$ cat config.mk
export PLATFORM = asap7
export DESIGN_NAME = riscv_ex1_opfetch_stage
export DESIGN_NICKNAME = d
export VERILOG_FILES = /design/src/rtl/riscv_pkg.sv /design/src/rtl/riscv_fwd_mux.sv /design/src/rtl/riscv_ex1_opfetch_stage.sv
export SDC_FILE = /design/constraint.sdc
export NUM_CORES = 1
export LEC_CHECK = 0
export BUFFER_PORTS_ARGS = -buffer_cell BUFx2_ASAP7_75t_R
export CAP_MARGIN = 30
export CORE_ASPECT_RATIO = 2
export CORE_UTILIZATION = 50
export CORNER = WC
export CTS_BUF_LIST = BUFx8_ASAP7_75t_R
export DETAILED_ROUTE_END_ITERATION = 10
export HOLD_SLACK_MARGIN = 5.0
export PLACE_DENSITY = 0.92
export SKIP_CTS_REPAIR_TIMING = 1
export SYNTH_ARGS = -nofsm -noshare
export SYNTH_HDL_FRONTEND = slang
export SYNTH_SLANG_ARGS = --single-unit
$ cat constraint.sdc
# times in ps, capacitances in fF
create_clock -name clk -period 618 [get_ports clk]
set_input_delay 0 -clock clk [delete_from_list [all_inputs] [get_ports clk]]
set_output_delay 0 -clock clk [all_outputs]
set_load 1 [all_outputs]
$ cat src/rtl/riscv_pkg.sv
// Shared RISC-V pipeline types: register index width, ALU opcodes and operand selects.
package riscv_pkg;

   localparam int unsigned XLEN_DEF  = 32;
   localparam int unsigned REG_IDX_W = 5;

   typedef enum logic [3:0] {
      AluAdd    = 4'd0,
      AluSub    = 4'd1,
      AluSll    = 4'd2,
      AluSlt    = 4'd3,
      AluSltu   = 4'd4,
      AluXor    = 4'd5,
      AluSrl    = 4'd6,
      AluSra    = 4'd7,
      AluOr     = 4'd8,
      AluAnd    = 4'd9,
      AluLui    = 4'd10,
      AluAuipc  = 4'd11,
      AluRsvd12 = 4'd12,
      AluRsvd13 = 4'd13,
      AluRsvd14 = 4'd14,
      AluRsvd15 = 4'd15
   } alu_op_t;

   typedef enum logic {
      OpASelRs1 = 1'b0,
      OpASelPc  = 1'b1
   } op_a_sel_e;

   typedef enum logic {
      OpBSelRs2 = 1'b0,
      OpBSelImm = 1'b1
   } op_b_sel_e;

endpackage

$ cat src/rtl/riscv_fwd_mux.sv
// Operand forwarding mux: picks the youngest matching bypass source, else register-file data.
// x0 always reads as zero. pend reports that the winning source has no data yet.
module riscv_fwd_mux
   import riscv_pkg::*;
#(
   parameter int unsigned XLEN    = XLEN_DEF,
   parameter int unsigned NUM_BYP = 2
) (
   input  logic [REG_IDX_W-1:0]         rs_addr,
   input  logic [XLEN-1:0]              rf_data,
   input  logic [NUM_BYP-1:0]           byp_valid,
   input  logic [NUM_BYP-1:0]           byp_pend,
   input  logic [REG_IDX_W*NUM_BYP-1:0] byp_rd,
   input  logic [XLEN*NUM_BYP-1:0]      byp_data,
   output logic [XLEN-1:0]              op_data,
   output logic                         pend
);

   logic found;

   // Priority scan from source 0; the first hit shadows all older sources.
   always_comb begin
      op_data = rf_data;
      pend    = 1'b0;
      found   = 1'b0;
      if (rs_addr == '0) begin
         op_data = '0;
      end else begin
         for (int i = 0; i < int'(NUM_BYP); i++) begin
            if (!found && byp_valid[i] && (byp_rd[i*REG_IDX_W +: REG_IDX_W] == rs_addr)) begin
               found   = 1'b1;
               op_data = byp_data[i*XLEN +: XLEN];
               pend    = byp_pend[i];
            end
         end
      end
   end

endmodule

$ cat src/rtl/riscv_ex1_opfetch_stage.sv
// EX1 operand-fetch stage: RF read, forwarding, load-use stall and operand A/B selection,
// with a valid/ready output register and a saturating hazard-stall counter.
module riscv_ex1_opfetch_stage
   import riscv_pkg::*;
#(
   parameter int unsigned XLEN    = XLEN_DEF,
   parameter int unsigned NUM_BYP = 2,
   parameter int unsigned CNT_W   = 16
) (
   input  logic                         clk,
   input  logic                         rst,
   input  logic                         id_valid,
   output logic                         id_ready,
   input  logic [XLEN-1:0]              id_pc,
   input  logic [REG_IDX_W-1:0]         id_rs1_addr,
   input  logic [REG_IDX_W-1:0]         id_rs2_addr,
   input  logic [REG_IDX_W-1:0]         id_rd_addr,
   input  logic [XLEN-1:0]              id_imm,
   input  logic [3:0]                   id_alu_op,
   input  logic                         id_op_a_sel,
   input  logic                         id_op_b_sel,
   output logic [REG_IDX_W-1:0]         rf_rs1_addr,
   output logic [REG_IDX_W-1:0]         rf_rs2_addr,
   input  logic [XLEN-1:0]              rf_rs1_data,
   input  logic [XLEN-1:0]              rf_rs2_data,
   input  logic [NUM_BYP-1:0]           byp_valid,
   input  logic [NUM_BYP-1:0]           byp_pend,
   input  logic [REG_IDX_W*NUM_BYP-1:0] byp_rd,
   input  logic [XLEN*NUM_BYP-1:0]      byp_data,
   input  logic                         flush,
   output logic                         ex1_valid,
   input  logic                         ex1_ready,
   output logic [XLEN-1:0]              ex1_pc,
   output logic [XLEN-1:0]              ex1_op_a,
   output logic [XLEN-1:0]              ex1_op_b,
   output logic [XLEN-1:0]              ex1_rs2_data,
   output logic [XLEN-1:0]              ex1_imm,
   output logic [REG_IDX_W-1:0]         ex1_rd_addr,
   output logic [3:0]                   ex1_alu_op,
   output logic [CNT_W-1:0]             hazard_stall_cnt
);

   logic [XLEN-1:0]      fwd_rs1, fwd_rs2;
   logic                 pend_rs1, pend_rs2;
   logic                 hazard, accept;
   logic [XLEN-1:0]      op_a_d, op_b_d;

   logic                 valid_q;
   logic [XLEN-1:0]      pc_q, op_a_q, op_b_q, rs2_q, imm_q;
   logic [REG_IDX_W-1:0] rd_q;
   alu_op_t              alu_q;
   logic [CNT_W-1:0]     cnt_q;

   assign rf_rs1_addr = id_rs1_addr;
   assign rf_rs2_addr = id_rs2_addr;

   riscv_fwd_mux #(.XLEN(XLEN), .NUM_BYP(NUM_BYP)) u_fwd_rs1 (
      .rs_addr   (id_rs1_addr),
      .rf_data   (rf_rs1_data),
      .byp_valid (byp_valid),
      .byp_pend  (byp_pend),
      .byp_rd    (byp_rd),
      .byp_data  (byp_data),
      .op_data   (fwd_rs1),
      .pend      (pend_rs1)
   );

   riscv_fwd_mux #(.XLEN(XLEN), .NUM_BYP(NUM_BYP)) u_fwd_rs2 (
      .rs_addr   (id_rs2_addr),
      .rf_data   (rf_rs2_data),
      .byp_valid (byp_valid),
      .byp_pend  (byp_pend),
      .byp_rd    (byp_rd),
      .byp_data  (byp_data),
      .op_data   (fwd_rs2),
      .pend      (pend_rs2)
   );

   // Handshake and operand selection; both operands gate the stall regardless of op_sel.
   always_comb begin
      hazard   = pend_rs1 | pend_rs2;
      id_ready = !hazard && (!valid_q || ex1_ready);
      accept   = id_valid && id_ready && !flush;
      op_a_d   = (op_a_sel_e'(id_op_a_sel) == OpASelPc)  ? id_pc  : fwd_rs1;
      op_b_d   = (op_b_sel_e'(id_op_b_sel) == OpBSelImm) ? id_imm : fwd_rs2;
   end

   // Output valid: flush kills, accept loads, downstream take drains.
   always_ff @(posedge clk) begin
      if (rst) begin
         valid_q <= 1'b0;
      end else if (flush) begin
         valid_q <= 1'b0;
      end else if (accept) begin
         valid_q <= 1'b1;
      end else if (ex1_ready) begin
         valid_q <= 1'b0;
      end
   end

   // Payload register, loaded only on accept and otherwise held.
   always_ff @(posedge clk) begin
      if (accept) begin
         pc_q   <= id_pc;
         op_a_q <= op_a_d;
         op_b_q <= op_b_d;
         rs2_q  <= fwd_rs2;
         imm_q  <= id_imm;
         rd_q   <= id_rd_addr;
         alu_q  <= alu_op_t'(id_alu_op);
      end
   end

   // Saturating count of cycles where a live ID instruction is held by a load-use hazard.
   always_ff @(posedge clk) begin
      if (rst) begin
         cnt_q <= '0;
      end else if (id_valid && hazard && !flush && (cnt_q != {CNT_W{1'b1}})) begin
         cnt_q <= cnt_q + 1'b1;
      end
   end

   assign ex1_valid        = valid_q;
   assign ex1_pc           = pc_q;
   assign ex1_op_a         = op_a_q;
   assign ex1_op_b         = op_b_q;
   assign ex1_rs2_data     = rs2_q;
   assign ex1_imm          = imm_q;
   assign ex1_rd_addr      = rd_q;
   assign ex1_alu_op       = alu_q;
   assign hazard_stall_cnt = cnt_q;

endmodule

**Yosys cells after proc, flatten, opt, wreduce, memory -nomap -nowiden**

Cells that the tools add are included.

- Bits in registers: 186
- Input port bits: 232
- Output and inout port bits: 197

- $add $sub $neg: 1
- Equality and inequality tests: 5
- Mux-type cells: 20
- Bitwise gates (word level): 1
- Reductions and logical operators: 22

Operators with widths:

| kind | number |
|---|---|
| 2-to-1 mux 32 bit | 8 |
| == test 5 bit | 4 |
| adder 16 x 1 -> 16 bit (second input constant) | 1 |
| != test 16 bit (second input constant) | 1 |
| logical AND 1 bit | 12 |
| 2-to-1 mux 1 bit | 12 |
| logical NOT 5 bit | 2 |
| logical NOT 1 bit | 5 |
| nonzero test 2 bit | 1 |
| OR reduction 2 bit | 1 |
| logical OR 1 bit | 1 |
| OR 1 bit | 1 |

**Depth between registers and ports, before layout**

Gate-level depths: netlist of run 1.

- Word-level depth: 15
- Gate-level depth with buffers: 10
- Mapped depth without buffers: 7

**Modules after synthesis**

Synthesis of run 1 repeated with hierarchy kept, for this count alone.

- Cell total of the unflattened synthesis: 1243
- Area, all modules: 151.661 um^2

Modules (own cells, without submodules):

| module | instances | cells an instance | area an instance (um^2) |
|---|---|---|---|
| riscv_ex1_opfetch_stage | 1 | 969 | 115.707 |
| riscv_fwd_mux | 2 | 137 | 17.977 |

**Least setup slack after synthesis of run 1**

No wires, ideal clock.

- Path type: register -> register
- From: register cnt_q[3] (netlist: hazard_stall_cnt[3])
- To: register cnt_q[13] (netlist: hazard_stall_cnt[13])
- Setup time: 30.0 ps
- Data arrival time: 503.6 ps
- Path slack: 84.4 ps
- Stages on the path, launching flop included: 9
- Path buffers: 1
- Clock period less this slack: 533.6 ps
- Cell sequence: DFFHQNx1 -> OR5x1 -> OR5x1 -> OR4x1 -> OR3x1 -> BUFx3 -> AND5x1 -> AO21x1 -> AOI21x1

- Cells in the longest elaborated chain, start to end: 2

RTL lines:

| what | RTL line | RTL |
|---|---|---|
| start, declared | riscv_ex1_opfetch_stage.sv:52 | `logic [CNT_W-1:0] cnt_q;` |
| start signal, assigned | riscv_ex1_opfetch_stage.sv:119 | `cnt_q <= cnt_q + 1'b1;` |
| parallel branches: the longest is 2 deep, another holds adder 16 x 1 -> 16 bit | n/a |  |

Parallel ways; which one is timed is not known.
A chain may end at the register's enable or synchronous reset.

**Worst setup path after layout of run 1**

Same ends and word-level chain as after synthesis.

==> results of run 1 <==
==> per-layer routing <==
layer	vias up	routed length, um	share of wire, %	GRT usage (%)
M1	5201	-	-	-
M2	7176	1366	28	25.71
M3	1442	2514	51	29.51
M4	352	692	14	6.307
M5	12	373	7.5	6.821
M6	12	2	0.040	0
M7	-	16	0.32	0
==> power by group through the flow <==
stage / clock network, mW / registers, mW / logic (mW)
floorplan: 0 / 0.381 / 0.149
global placement: 0 / 0.385 / 0.233
detailed placement: 0 / 0.385 / 0.236
CTS: 0.200 / 0.377 / 0.237
global route: 0.208 / 0.380 / 0.289
finish: 0.201 / 0.378 / 0.278
==> Yosys cell counts <==
master	instances	area share, %
AO32x1	32	2.6
OR5x1	4	0.33
XNOR2x2	18	2.0
BUFx3	7	0.43
AO21x1	47	2.9
AND2x2	40	2.5
NAND2x1	185	11
AOI21x1	4	0.33
AND5x1	4	0.33
AND3x1	19	1.2
OR4x1	1	0.072
AOI22x1	1	0.10
BUFx2	85	4.4
NAND3x1	1	0.11
OA211x2	35	2.9
DFFHQNx1	186	38
NOR2x1	1	0.062
AOI211x1	1	0.12
OR2x2	33	2.0
OR3x1	36	2.2
AO31x2	1	0.17
AND4x1	12	0.87
AO22x1	1	0.093
OA22x2	32	3.3
BUFx6f	1	0.10
OA21x2	203	15
AO221x1	1	0.10
INVx1	194	6.0
XOR2x2	1	0.11
==> through the flow <==
stage / setup WS [ps] / std cells / hold WS, ps / instance area [um^2]
2_1_floorplan: 84.44 / 1186 / -8.678 / 141.2
3_3_place_gp: 51.82 / 1720 / 23.99 / 172.8
3_5_place_dp: 47.55 / 1720 / 24.82 / 172.8
4_1_cts: 41.77 / 1752 / -81.72 / 177.5
5_1_grt: 10.31 / 2032 / 3.259 / 197.9
6_report: 20.14 / 2032 / 6.699 / 197.9
==> registers in the layout (all words and copies together) (netlist names) <==
| name | cells |
|---|---|
| ex1_op_b | 32 |
| ex1_valid | 1 |
| ex1_op_a | 32 |
| ex1_pc | 32 |
| ex1_rs2_data | 32 |
| ex1_rd_addr | 5 |
| hazard_stall_cnt | 16 |
| ex1_imm | 32 |
| ex1_alu_op | 4 |
==> cell type report <==
type                    count  area (um^2)  share of cell area [%]
repair buffers            733        53.80                   27.18
multi-input cells         713        71.57                   36.16
inverters                 194        8.500                   4.294
flip-flops and latches    186        54.24                   27.40
clock inverters            12        1.254                  0.6335
clock buffers              20        3.499                   1.768
well taps                 174        5.074                   2.563
==> how the worst min path moves through the flow <==
| stage | from | end | slack, ps | cells past startpoint |
|---|---|---|---|---|
| 2_1_floorplan | rst | hazard_stall_cnt[13] | -9 | 1 |
| 3_3_place_gp | flush | ex1_valid | 24 | 2 |
| 3_5_place_dp | flush | ex1_valid | 25 | 2 |
| 4_1_cts | flush | ex1_valid | -82 | 2 |
| 5_1_grt | byp_data[0] | ex1_op_a[0] | 3 | 4 |
| 6_report | byp_pend[1] | hazard_stall_cnt[3] | 7 | 5 |
==> logic make-up (layout without fill, tap and decap cells) <==
logic type	Yosys count	after routing	synth area share [%]
DFF	186	186	38.41
and+or+nand+nor	336	336	21.16
xor gates and xnor gates	19	19	2.158
buffers and inverters	287	959	10.93
AOI/OAI and AO/OA	358	358	27.34
==> worst max-delay path, delay by kind of cell, from the launching register on <==
kind                   cells  cell delay, ps
buffers and inverters      1              29
AOI/OAI and AO/OA          2              55
and+or+nand+nor            5             395
DFF                        1              97
==> impl_metrics.env, run 1 <==
export IMPL_outcome="complete, no violations"
export IMPL_row_count=87
export IMPL_final_core_util_pct=71.25
export IMPL_dieWidth_um=13.88
export IMPL_firstDrtPassIters=4
export IMPL_boundaryPins=429
export IMPL_initial_utilization_pct=50.84
export IMPL_drv_cap=0
export IMPL_synthToLayoutAreaGrowth_pct=40.16
export IMPL_ant_nets=0
export IMPL_combinationalPowerShare_pct=32.4
export IMPL_grt_pass1_wl_um=6260
export IMPL_p_int_mw=0.6023
export IMPL_vias_per_cell=6.986
export IMPL_worst_r2r_endpoint="hazard_stall_cnt[13]"
export IMPL_grt_max_degree=89
export IMPL_arrival_ps=673
export IMPL_power_density_mw_per_mm2=4331
export IMPL_post_dp_hpwl_um=3335
export IMPL_p_clk_share_pct=23.4
export IMPL_core_um2=277.8
export IMPL_antenna_cells=0
export IMPL_finClkSkew_ps=6.647
export IMPL_setup_viol=0
export IMPL_syn_inst=1186
export IMPL_drive_gt1_share_pct=60.87
export IMPL_max_stage_delay_ps=98
export IMPL_r2r_start="hazard_stall_cnt[3]"
export IMPL_clockRootBuffer="BUFx8"
export IMPL_path_max_fanout=14
export IMPL_cts_tree="done"
export IMPL_period_minus_slack_ps=597.9
export IMPL_startpoint="hazard_stall_cnt[3]"
export IMPL_grt_pass1_vias=11670
export IMPL_wl_um=4966
export IMPL_dieArea_um2=357.7
export IMPL_power_net_switching_mw=0.2526
export IMPL_start_kind="flip-flop"
export IMPL_yosysWarnings=1
export IMPL_synth_cell_types=29
export IMPL_drcViolationCount=0
export IMPL_switching_share_pct=29.47
export IMPL_drt_first_iter_violations=374
export IMPL_peakVddDrop_uv=2271
export IMPL_cts_buffers=17
export IMPL_crit_path_frequent_cell="OR5x1"
export IMPL_nFillCells=1151
export IMPL_ys_ff_latch=186
export IMPL_rsz0062_at_grt="false"
export IMPL_hold_viol_final=0
export IMPL_syn_area_um2=141.2
export IMPL_r2r_slack_ps=20
export IMPL_ff2ff_path_depth=8
export IMPL_avgRoutedWirePerCell_um=2.444
export IMPL_worst_setup_path_end_kind="flip-flop"
export IMPL_clockBufferDepth=2
export IMPL_port_buffers=428
export IMPL_vias=14200
export IMPL_cts_clk_slew_worst_paths_ps=29
export IMPL_synth_nets=1418
export IMPL_crit_chain="OR5x1 > OR5x1 > OR4x1 > OR3x1 > AND5x1 > AO21x1 > AOI21x1 > BUFx2"
export IMPL_clock_fmax_mhz=1673
export IMPL_p_leak_nw=2288
export IMPL_pwr_share_seq_pct=44.1
export IMPL_tightest_slew_ps=246.5
export IMPL_layout_common_cells="BUFx2, OA21x2, INVx1"
export IMPL_htreeDepth=4
export IMPL_cts_sinks=186
export IMPL_ys_seq_area_share_pct=38.41
export IMPL_die_h_um=25.77
export IMPL_final_setup_tns_ps=0
export IMPL_gr_total_overflow=0
export IMPL_slew_viol_final=0
export IMPL_layout_commonest_cell="BUFx2"
export IMPL_setup_worst_path_end="hazard_stall_cnt[13]"
export IMPL_final_nets=2077
export IMPL_gp_congestion=0.6228
export IMPL_power_mw=0.8572
export IMPL_clock_latency_ps=95
export IMPL_slowest_stage="OR3x1"
export IMPL_finalCritPeriodShare_pct=96.74
export IMPL_worstPathRequired_ps=693
export IMPL_synth_area_per_cell_um2=0.1191
export IMPL_criticalPathCategory="reg2reg"
export IMPL_relSlewSlack_pct=22.97
export IMPL_grt_total_usage_pct=13.98
export IMPL_min_path_type="in2reg"
(Power assumes the default switching activity.)
==> inputs of run 2 (changes only) <==
PLACE_DENSITY = 0.91   (was 0.92)
SYNTH_HIERARCHICAL = 1   (was not set)
SYNTH_MINIMUM_KEEP_SIZE = 0   (was not set)
==> impl_metrics.env, run 2 <==
export IMPL_outcome="complete, no violations"
export IMPL_worst_r2r_endpoint="hazard_stall_cnt[15]"
export IMPL_post_dp_hpwl_um=3555
export IMPL_ys_ff_latch=186
export IMPL_yosysMostFrequentCell="INVx1"
export IMPL_start_kind="primary input"
export IMPL_grt_max_degree=67
export IMPL_synth_cell_types=30
export IMPL_criticalPathCategory="in2reg"
export IMPL_final_setup_tns_ps=0
export IMPL_wl_m4_um=615
export IMPL_period_minus_slack_ps=515.0
export IMPL_die_h_um=26.63
export IMPL_ys_seq_area_share_pct=35.76
export IMPL_rsz0062_at_grt="false"
export IMPL_htreeDepth=4
export IMPL_core_um2=297.9
export IMPL_ff2ff_path_depth=6
export IMPL_layout_commonest_cell="BUFx2"
export IMPL_row_count=90
export IMPL_clockBufferDepth=2
export IMPL_holdPathEnd="hazard_stall_cnt[5]"
export IMPL_clock_latency_ps=97
export IMPL_drive_gt1_share_pct=56.86
export IMPL_r2r_start="hazard_stall_cnt[1]"
export IMPL_drt_first_iter_violations=313
export IMPL_ys_dominant_reg_cell="DFFHQNx1"
export IMPL_arrival_ps=586
export IMPL_min_path_type="in2reg"
export IMPL_cts_sinks=186
export IMPL_finalCritPeriodShare_pct=83.33
export IMPL_hold_viol_final=0
export IMPL_layout_common_cells="BUFx2, INVx1, DFFHQNx1"
export IMPL_synthToLayoutAreaGrowth_pct=32.13
export IMPL_worstPathRequired_ps=689
export IMPL_power_density_mw_per_mm2=3994
export IMPL_r2r_slack_ps=142
export IMPL_wl_um=4835
export IMPL_boundaryPins=429
export IMPL_firstDrtPassIters=4
export IMPL_synthTopCellsByCount="INVx1, DFFHQNx1, AND2x2"
export IMPL_tightest_slew_ps=243.5
export IMPL_dieWidth_um=14.32
export IMPL_final_nets=2013
export IMPL_clock_fmax_mhz=1942
export IMPL_wl_m2_um=1451
export IMPL_max_stage_delay_ps=77
export IMPL_dieArea_um2=381.2
export IMPL_port_buffers=428
export IMPL_hold_path_cell_count=5
export IMPL_yosys_top_cells_area="DFFHQNx1, OA221x2, AND2x2, INVx1, AO21x1"
export IMPL_async_reset_ff_share_pct=0
export IMPL_cts_clk_slew_worst_paths_ps=32
export IMPL_vias_per_cell=6.883
export IMPL_crit_chain="BUFx2 > XOR2x2 > OR4x1 > OR2x6 > AND3x1 > OA21x2 > OR2x2 > NOR2x1 > AND3x1 > BUFx6f > AND2x2 > AO21x1"
export IMPL_vias=13590
export IMPL_drcViolationCount=0
export IMPL_min_from="rst"
export IMPL_p_leak_nw=2413
export IMPL_gp_congestion=0.6403
export IMPL_ant_nets=0
export IMPL_antenna_cells=0
export IMPL_cts_tree="done"
export IMPL_clockRootBuffer="BUFx8"
export IMPL_grt_pass1_wl_um=6490
export IMPL_finClkSkew_ps=7.889
export IMPL_initial_utilization_pct=50.92
export IMPL_yosysTopAreaCell="DFFHQNx1"
export IMPL_path_max_fanout=66
export IMPL_cts_buffers=17
export IMPL_gr_total_overflow=0
export IMPL_syn_area_um2=151.7
export IMPL_wl_m3_um=2489
export IMPL_slowest_stage="OR4x1"
export IMPL_grt_total_usage_pct=13.68
export IMPL_setup_viol=0
export IMPL_crit_path_frequent_cell="AND3x1"
export IMPL_synth_nets=1475
export IMPL_drv_cap=0
export IMPL_nFillCells=1253
export IMPL_avgRoutedWirePerCell_um=2.449
export IMPL_syn_inst=1243
export IMPL_grt_pass1_vias=12200
export IMPL_worst_setup_path_end_kind="flip-flop"
export IMPL_yosysWarnings=34
export IMPL_peakVddDrop_uv=1672
export IMPL_synth_area_per_cell_um2=0.1220
export IMPL_relSlewSlack_pct=23.91
export IMPL_slew_viol_final=0
export IMPL_synth_top_cell_area_share_pct=35.76
export IMPL_final_core_util_pct=67.27
==> run 2: changes by cell type after synthesis, sizes merged, moves of 29 or more <==
cell	before	now
AOI21	4	66
INV	194	259
OR3	36	7
AND2	40	144
AO21	47	106
AO32	32	0
OA211	35	65
OA221	0	62
OA21	203	64
OA22	32	0
NOR2	1	39
NAND2	185	69
==> run 2: power by group <==
| group | total, mW | switching, mW | internal (mW) |
|---|---|---|---|
| combinational | 0.238 | 0.110 | 0.126 |
| clock | 0.195 | 0.111 | 0.0843 |
| sequential | 0.367 | 0.0219 | 0.345 |
| total | 0.800 | 0.243 | 0.555 |
==> run 2: worst max-delay path by stage <==
| stage | from | endpoint | slack [ps] | cells after the start |
|---|---|---|---|---|
| finish | id_rs2_addr[0] | ex1_imm[20] | 103 | 12 |
| global route | id_rs2_addr[0] | ex1_pc[3] | 104 | 13 |
| CTS | id_rs2_addr[4] | ex1_pc[9] | 123 | 13 |
| detailed placement | id_rs2_addr[4] | ex1_imm[29] | 20 | 13 |
| global placement | id_rs2_addr[0] | ex1_pc[5] | 28 | 13 |
| floorplan | byp_rd[4] | ex1_rs2_data[10] | 65 | 12 |
==> run 2: through the flow <==
| stage | total power, mW | hold slack [ps] | instances | worst slack (ps) | area, um^2 |
|---|---|---|---|---|---|
| after global placement | 0.5923 | 38.45 | 1786 | 28.47 | 183.6 |
| after detailed placement | 0.5956 | 39.26 | 1786 | 20.10 | 183.6 |
| final | 0.8003 | 4.981 | 1974 | 103.0 | 200.4 |
| after floorplan | 0.5031 | 20.90 | 1243 | 64.88 | 151.7 |
| after CTS | 0.7818 | -69.42 | 1818 | 123.0 | 189.0 |
| after global routing | 0.8202 | 6.337 | 1974 | 103.8 | 200.4 |
==> run 2: cells by family after synthesis <==
family | count (synthesis) | synth area share, %
AO/OA/AOI/OAI | 373 | 30.96
flip-flops | 186 | 35.76
buffers and inverters | 357 | 12.57
AND/OR/NAND/NOR | 300 | 17.85
XOR/XNOR | 27 | 2.855
==> run 2: area by class of cell <==
cell class / count / area [um^2] / area share, %
Clock buffer: 17 / 2.974 / 1.484
Tap cell: 180 / 5.249 / 2.619
Clock inverter: 15 / 2.479 / 1.237
Sequential cell: 186 / 54.24 / 27.07
Inverter: 259 / 11.33 / 5.653
Multi-Input combinational cell: 700 / 78.35 / 39.10
Timing Repair Buffer: 617 / 45.77 / 22.84
==> run 2: worst max-delay path, delay by kind of cell <==
family	cells	cell delay (ps)
compound gates	2	66
xor+xnor	1	44
buf+inv	2	91
simple gates	7	347
==> run 2: per-layer routing <==
metal | track usage [%] | part of all wire [%] | vias to the layer above
M1 | - | - | 5090
M2 | 25.49 | 30 | 7007
M3 | 29.10 | 51 | 1240
M4 | 6.398 | 13 | 245
M5 | 5.746 | 5.6 | 6
M6 | 0 | 0.083 | 0
M7 | 0 | 0 | -
==> inputs of run 3 (changes only) <==
ABC_AREA = 1   (was not set)
PLACE_DENSITY = 0.92   (was 0.91)
clock period = 470 ps   (was 618 ps; I/O delays follow)
==> impl_metrics.env, run 3 <==
export IMPL_switching_share_pct=32.16
export IMPL_power_net_switching_mw=0.3757
export IMPL_vias=15810
export IMPL_yosysWarnings=34
export IMPL_crit_chain="BUFx2 > INVx1 > NAND2x1 > NAND2x2 > NOR3x2 > NAND3x1 > AOI21x1 > OR2x2 > NOR2x2 > AND2x4 > BUFx5 > NOR2x1 > AO21x2 > BUFx2"
export IMPL_grt_pass1_wl_um=7135
export IMPL_grt_max_degree=45
export IMPL_drive_gt1_share_pct=52.27
export IMPL_nFillCells=1426
export IMPL_async_reset_ff_share_pct=0
export IMPL_worstPathRequired_ps=560
export IMPL_layout_common_cells="BUFx2, INVx1, NOR2x1"
export IMPL_cts_tree="done"
export IMPL_critPathTopFamily="simple AND/OR/NAND/NOR gates"
export IMPL_crit_path_frequent_cell="BUFx2"
export IMPL_grt_total_usage_pct=12.31
export IMPL_grt_pass1_vias=13670
export IMPL_avgRoutedWirePerCell_um=2.216
export IMPL_clockBufferDepth=2
export IMPL_synth_top_cell_area_share_pct=28.85
export IMPL_port_buffers=428
export IMPL_setup_viol=0
export IMPL_slew_viol_final=0
export IMPL_drv_cap=0
export IMPL_wl_um=5569
export IMPL_p_leak_nw=3063
export IMPL_criticalPathCategory="in2reg"
export IMPL_ant_nets=0
export IMPL_fin_cells=2513
export IMPL_power_mw=1.168
export IMPL_synthToLayoutAreaGrowth_pct=30.23
export IMPL_tightest_slew_ps=241.9
export IMPL_initial_utilization_pct=50.46
export IMPL_dp_cells=2181
export IMPL_dieWidth_um=15.71
export IMPL_max_stage_delay_ps=78
export IMPL_finClkSkew_ps=7.103
export IMPL_gr_total_overflow=0
export IMPL_core_um2=372.6
export IMPL_synth_cell_types=30
export IMPL_p_int_mw=0.7893
export IMPL_clock_fmax_mhz=2388
export IMPL_peakVddDrop_uv=2181
export IMPL_post_dp_hpwl_um=4063
export IMPL_p_clk_share_pct=21.3
export IMPL_pwr_share_seq_pct=42.0
export IMPL_finalCritPeriodShare_pct=89.10
export IMPL_cts_clk_slew_worst_paths_ps=28
export IMPL_period_minus_slack_ps=418.8
export IMPL_clock_latency_ps=97
export IMPL_dieArea_um2=462.2
export IMPL_arrival_ps=508
export IMPL_clockRootBuffer="BUFx8"
export IMPL_yosys_top_cells_area="DFFHQNx1, NOR2x2, NOR2x1, INVx1, AOI21x1"
export IMPL_ys_seq_area_share_pct=28.85
export IMPL_yosysTopAreaCell="DFFHQNx1"
export IMPL_drt_first_iter_violations=275
export IMPL_syn_inst=1582
export IMPL_syn_area_um2=188.0
export IMPL_ys_dominant_reg_cell="DFFHQNx1"
export IMPL_boundaryPins=429
export IMPL_worst_setup_path_end_kind="flip-flop"
export IMPL_gp_congestion=0.6025
export IMPL_ys_ff_latch=186
export IMPL_row_count=101
export IMPL_start_kind="primary input"
export IMPL_synth_area_per_cell_um2=0.1188
export IMPL_synth_nets=1814
export IMPL_combinationalPowerShare_pct=36.7
export IMPL_slowest_stage="BUFx5"
export IMPL_vias_per_cell=6.290
export IMPL_antenna_cells=0
export IMPL_htreeDepth=4
export IMPL_firstDrtPassIters=4
export IMPL_outcome="complete, no violations"
export IMPL_min_path_type="in2reg"
export IMPL_final_core_util_pct=65.71
export IMPL_yosysMostFrequentCell="INVx1"
export IMPL_power_density_mw_per_mm2=4772
export IMPL_hold_viol_final=0
export IMPL_relSlewSlack_pct=24.40
export IMPL_die_h_um=29.42
export IMPL_cts_sinks=186
export IMPL_drcViolationCount=0
export IMPL_layout_commonest_cell="BUFx2"
export IMPL_synthTopCellsByCount="INVx1, NOR2x1, DFFHQNx1"
export IMPL_crit_buf_inv=4
export IMPL_cts_buffers=17
export IMPL_rsz0062_at_grt="false"
export IMPL_final_nets=2532
export IMPL_path_max_fanout=37
## run 3: per-stage QoR
stage	TNS [ps]	setup slack (ps)	instance area, um^2	hold slack (ps)
2_1_floorplan	0	3.172	188.0	12.72
3_3_place_gp	0	3.276	218.2	38.84
3_5_place_dp	-37.56	-6.827	218.2	39.47
4_1_cts	0	77.12	222.8	-73.62
5_1_grt	0	46.62	244.8	3.996
6_report	0	51.25	244.8	6.492
## run 3: final cells by class
cell class	instances	area, um^2	area share, %
well taps	202	5.890	2.406
multi-input cells	964	104.9	42.85
inverters	334	14.67	5.992
flip-flops and latches	186	54.24	22.16
clock inverters	13	1.560	0.6373
clock buffers	17	2.974	1.215
repair buffers	797	60.57	24.74
## run 3: power by group through the flow
stage	Combinational, mW	Sequential [mW]	Clock [mW]
4_1_cts	0.369	0.489	0.249
3_3_place_gp	0.362	0.499	0
3_5_place_dp	0.368	0.501	0
2_1_floorplan	0.247	0.497	0
6_report	0.428	0.491	0.249
5_1_grt	0.446	0.493	0.259
## run 3: per-layer routing
metal	up-vias	wire (um)	track usage, %
M4	238	631	5.140
M3	1179	2979	26.80
M1	6146	-	-
M2	8238	1720	23.78
M5	4	228	3.993
M7	-	9	0
M6	2	0	0
## run 3: final timing paths
check                       startpoint              endpoint  slack [ps]  depth (start not counted)
setup / recovery        id_rs1_addr[3]           ex1_imm[28]          51                         14
hold / removal         rf_rs2_data[21]      ex1_rs2_data[21]           6                          6
setup reg to reg             ex1_valid         ex1_alu_op[0]          59                          7
hold reg to reg   hazard_stall_cnt[15]  hazard_stall_cnt[15]          90                          1
## run 3: worst min-delay path, delay by kind of cell
family	cells	cell delay [ps]
AO/OA/AOI/OAI	2	54
AND/OR/NAND/NOR	2	33
buffers and inverters	2	37
## run 3: cell families after synthesis
kind of cell | count (synthesis) | synth area share, %
simple gates | 538 | 31.20
buf+inv | 432 | 15.34
compound gates | 397 | 21.99
flops | 186 | 28.85
xor+xnor | 29 | 2.614
